===== src/rtl/mips_pkg.sv =====
// Shared definitions for the MIPS pipeline control blocks.
package mips_pkg;

   // Mult/div sequencer state encoding
   typedef enum logic {
      RUN     = 1'b0,
      MD_WAIT = 1'b1
   } md_state_e;

   // Architectural register $zero; never a real hazard source
   localparam logic [4:0] REG_ZERO = 5'd0;

   // Width of the mult/div remaining-cycle counter
   localparam int unsigned MD_CNT_W = 6;

endpackage : mips_pkg


===== src/rtl/hazard_control_unit_md_sequencer.sv =====
// Multi-cycle mult/div sequencer: tracks whether the unit is executing and
// how many cycles remain.
module md_sequencer
   import mips_pkg::*;
#(
   parameter int unsigned MD_CYCLES = 8
) (
   input  logic                clk,
   input  logic                reset,
   input  logic                start_i,
   output logic                busy_o,
   output logic [MD_CNT_W-1:0] count_o
);

   localparam logic [MD_CNT_W-1:0] COUNT_LOAD = MD_CNT_W'(MD_CYCLES - 1);

   md_state_e             state_q;
   logic [MD_CNT_W-1:0]   count_q;
   logic                  busy_q;

   // State, remaining-cycle counter and busy flag updated together
   always_ff @(posedge clk) begin
      if (reset) begin
         state_q <= RUN;
         count_q <= '0;
         busy_q  <= 1'b0;
      end else begin
         case (state_q)
            RUN: begin
               if (start_i) begin
                  state_q <= MD_WAIT;
                  count_q <= COUNT_LOAD;
                  busy_q  <= 1'b1;
               end
            end
            MD_WAIT: begin
               if (count_q == '0) begin
                  state_q <= RUN;
                  busy_q  <= 1'b0;
               end else begin
                  count_q <= count_q - 1'b1;
               end
            end
            default: begin
               state_q <= RUN;
               count_q <= '0;
               busy_q  <= 1'b0;
            end
         endcase
      end
   end

   assign busy_o  = busy_q;
   assign count_o = count_q;

   // A new start while executing is dropped by the FSM; flag it in simulation
   ap_no_restart : assert property (@(posedge clk) disable iff (reset)
                                    !(start_i && (state_q == MD_WAIT)))
      else $error("md_sequencer: EX_MulDiv_Start while unit busy is ignored");

   initial begin
      assert (MD_CYCLES >= 2 && MD_CYCLES <= 64)
         else $error("md_sequencer: MD_CYCLES out of range 2..64");
   end

endmodule : md_sequencer


===== src/rtl/hazard_control_unit.sv =====
// Pipeline hazard controller: load-use and HI/LO stalls, branch/jump flush,
// mult/div sequencing and a saturating stall-cycle counter.
module hazard_control_unit
   import mips_pkg::*;
#(
   parameter int unsigned MD_CYCLES = 8,
   parameter int unsigned PERF_W    = 16
) (
   input  logic              clk,
   input  logic              reset,
   input  logic [4:0]        ID_rs,
   input  logic [4:0]        ID_rt,
   input  logic              ID_UsesRt,
   input  logic              ID_Branch_Taken,
   input  logic              ID_Jump,
   input  logic              ID_Reads_HiLo,
   input  logic              ID_MulDiv,
   input  logic              EX_MemRead,
   input  logic [4:0]        EX_rt,
   input  logic              EX_MulDiv_Start,
   output logic              PCWrite,
   output logic              IFIDWrite,
   output logic              FLUSH,
   output logic              IDEX_Bubble,
   output logic              MD_Busy,
   output logic [5:0]        MD_Count,
   output logic [PERF_W-1:0] Stall_Count
);

   logic              load_use;
   logic              md_hazard;
   logic              stall;
   logic [PERF_W-1:0] stall_cnt_q;
   logic [PERF_W-1:0] stall_cnt_d;

   md_sequencer #(
      .MD_CYCLES (MD_CYCLES)
   ) u_md_seq (
      .clk     (clk),
      .reset   (reset),
      .start_i (EX_MulDiv_Start),
      .busy_o  (MD_Busy),
      .count_o (MD_Count)
   );

   assign load_use  = EX_MemRead & (EX_rt != REG_ZERO) &
                      ((EX_rt == ID_rs) | (ID_UsesRt & (EX_rt == ID_rt)));
   assign md_hazard = (ID_Reads_HiLo | ID_MulDiv) & (MD_Busy | EX_MulDiv_Start);
   assign stall     = load_use | md_hazard;

   // Hazard controls; reset forces them inactive, stall beats flush
   always_comb begin
      PCWrite     = ~reset & stall;
      IFIDWrite   = ~reset & stall;
      IDEX_Bubble = ~reset & stall;
      FLUSH       = ~reset & (ID_Branch_Taken | ID_Jump) & ~stall;
   end

   // Next stall count: one per stall cycle, held at all ones
   always_comb begin
      stall_cnt_d = stall_cnt_q;
      if (stall && (stall_cnt_q != '1)) begin
         stall_cnt_d = stall_cnt_q + 1'b1;
      end
   end

   // Stall performance counter register
   always_ff @(posedge clk) begin
      if (reset) begin
         stall_cnt_q <= '0;
      end else begin
         stall_cnt_q <= stall_cnt_d;
      end
   end

   assign Stall_Count = stall_cnt_q;

endmodule : hazard_control_unit


===== config.mk =====
export PLATFORM = asap7
export DESIGN_NAME = hazard_control_unit
export DESIGN_NICKNAME = d
export VERILOG_FILES = /design/src/rtl/mips_pkg.sv /design/src/rtl/hazard_control_unit_md_sequencer.sv /design/src/rtl/hazard_control_unit.sv
export SDC_FILE = /design/constraint.sdc
export NUM_CORES = 1
export LEC_CHECK = 0
export BUFFER_PORTS_ARGS = -buffer_cell BUFx2_ASAP7_75t_R
export CAP_MARGIN = 10
export CORE_ASPECT_RATIO = 0.6
export CORE_MARGIN = 1.5
export CORE_UTILIZATION = 50
export CORNER = TC
export CTS_CLUSTER_DIAMETER = 15
export DETAILED_ROUTE_END_ITERATION = 8
export PLACE_DENSITY = 0.78
export SLEW_MARGIN = 25
export SYNTH_ARGS = -nofsm -noshare
export SYNTH_HDL_FRONTEND = slang
export SYNTH_SLANG_ARGS = --single-unit

===== constraint.sdc =====
# times in ps, capacitances in fF
create_clock -name clk -period 665 [get_ports clk]
set_input_delay 99.75 -clock clk [delete_from_list [all_inputs] [get_ports clk]]
set_output_delay 99.75 -clock clk [all_outputs]
set_load 1 [all_outputs]

==> reports/qor.yml <==
status: "completed"
synthArstFlopShare: 0
tightest_slew_ps: 157
synth_area_leaders: "DFFHQNx1, XNOR2x2, INVx1, OR3x1, OA21x2"
drt_first_pass_iters: 4
htree_levels: 1
final_cell_mix: "BUFx2, INVx1, DFFHQNx1"
synth_top_flop_cell: "DFFHQNx1"
period_minus_slack_ps: 474
syn_avg_cell_area_um2: 0.122
drive_gt1_frac: 0.430
power_density_mw_per_mm2: 3330
ys_warn_count: 1
grt_pass1_wl_um: 738
drc: 0
rows: 18
crit_path_max_incr_delay_ps: 71
grt_usage: 0.0597
cts_hold_buf: 0
min_path_type: "flop to flop"
postCtsSetupRepairBufs: 0
io_pins: 51
synth_seq_area_share: 0.323
die_w_um: 11.5
fillerInstances: 226
crit_path_start_kind: "input pin"
worst_r2r_path_depth: 6
overflow: 0
worst_r2r_endpoint: "Stall_Count[11]$_SDFFE_PP0P_"
start_util: 0.526
drt_iter0_drc: 44
crit_top_cell: "BUFx2"
r2r_slack_ps: 342
synth_top_cell_area_share: 0.323
max_cap_violations: 0
port_buffers: 50
synth-seq-cells: 24
clk_pin_slew_ps: 44
die_h_um: 8.10
crit_chain: "BUFx2 > XNOR2x2 > AND5x1 > AO21x1 > AOI21x1 > OA211x2 > BUFx2"
synth_cell_types: 27
vias: 1766
cts_made_buffers: 3
grt_use_m3: 0.0937
cp.arrival_ps: 374
finalClockSkew_ps: 5.01
dp_hpwl_um: 370
wl_per_cell_um: 1.76
path_max_fanout: 21
design_area_um2: 26.0
cts_num_sinks: 24
endpoint_kind: "output pin"
min_to: "u_md_seq.busy_o$_SDFFE_PP0P_"
clock_path_buffers: 2
ant_nets: 0
p_total_uw: 86.6
setup_viol: 0
drt-total-wl_um: 456
fin_cells: 259
worstHoldStart: "u_md_seq.busy_o$_SDFFE_PP0P_"
cts_tree: "done"
use_m2: 0.141
place_area_um2: 25.7
place_congestion: 0.537
routed_via_density: 6.82
path_class: "input pin to output pin"
slew_headroom: 0.509
fin_crit_sh: 0.712
leakage_nw: 23.1
cts_resized: 0
nNetsFinal: 248
antennaDiodeCount: 0
fin_setup_tns_ps: 0
insertion_delay_ps: 51
syn_to_final_growth_pct: 20.0
synthCells: 178
clockRootBuffer: "BUFx2"
core_region_area_um2: 41.2
worstReg2RegStart: "Stall_Count[7]$_SDFFE_PP0P_"
grt_max_degree: 22
ir_drop_v: 0.00100
grt_util_m4: 0.0346
grt_setup_unrepaired: "no"
grt_pass1_vias: 1611
top_usage_layer: "M2"
final_util: 0.631
slew_violations: 0
hold_depth: 2
hold_viol_final: 0
dp.cells: 255
fmax_mhz: 2110
critPathSlowestCell: "OA211x2"
die-area_um2: 93.1
synthesis.area_um2: 21.7
yosys.area.top_type: "DFFHQNx1"
cp.required_ps: 565
layout_commonest_cell: "BUFx2"
syn_nets: 202
==> area by class of cell <==
cell class,count,area (um^2),share of cell area
well taps,36,1.05,0.0404
repair buffers,50,3.65,0.140
clock inverters,1,0.0729,0.00280
flip-flops and latches,24,7.00,0.269
inverters,27,1.18,0.0454
multi-input cells,118,12.8,0.494
clock buffers,3,0.219,0.00841
==> kinds of logic (layout without fill, tap and decap cells) <==
kind of cell | count (synthesis) | in the layout | share of synthesized area
buffers and inverters | 36 | 81 | 0.0848
AND/OR/NAND/NOR | 59 | 59 | 0.256
AO/OA/AOI/OAI | 48 | 48 | 0.255
flip-flops | 24 | 24 | 0.323
XOR/XNOR | 11 | 11 | 0.0814
==> where the power goes <==
part	switching, mW	internal [mW]	leakage (nW)
sequential	0.00174	0.0444	5.31
combinational	0.00989	0.0111	17.5
clock	0.0140	0.00535	0.281
==> critical path, delay by kind of cell <==
family	cells	cell delay, ps
buffers and inverters	2	41
and+or+nand+nor	1	41
xor gates and xnor gates	1	30
AOI/OAI and AO/OA	3	161
==> worst max path at each step <==
stage                     startpoint   endpoint  slack, ps  depth (start not counted)
after global routing        EX_rt[1]      FLUSH        181                          7
after global placement      EX_rt[1]      FLUSH        194                          7
after CTS                   EX_rt[1]      FLUSH        193                          7
after floorplan             EX_rt[1]  IFIDWrite        274                          7
final                       EX_rt[1]      FLUSH        191                          7
after detailed placement    EX_rt[1]      FLUSH        193                          7
==> stage by stage <==
| step | worst slack (ps) | hold WS (ps) |
|---|---|---|
| floorplan | 274 | 66.8 |
| global placement | 194 | 68.8 |
| detailed placement | 193 | 69.6 |
| CTS | 193 | 67.9 |
| global route | 181 | 70.1 |
| finish | 191 | 68.0 |
==> flip-flops by register name, summed over array words and instances (netlist names) <==
register / flops
Stall_Count: 16
u_md_seq.count_o: 6
u_md_seq.state_q: 1
u_md_seq.busy_o: 1
==> layer usage <==
metal / share of wire / wire, um
M2: 0.43 / 195
M3: 0.38 / 173
M4: 0.13 / 60
M5: 0.057 / 26
M6: 0 / 0
M7: 0 / 0
==> cells in the mapped netlist (4+ instances only) <==
master / count
OR3x1: 13
OAI21x1: 6
AND2x2: 7
AND3x1: 9
AO21x1: 9
AOI21x1: 7
OA211x2: 7
NOR2x1: 6
OR4x1: 7
BUFx2: 9
NAND2x1: 5
OA21x2: 11
OR5x1: 4
INVx1: 27
XNOR2x2: 11
DFFHQNx1: 24
No activity file was read; power rests on OpenSTA's default activity.
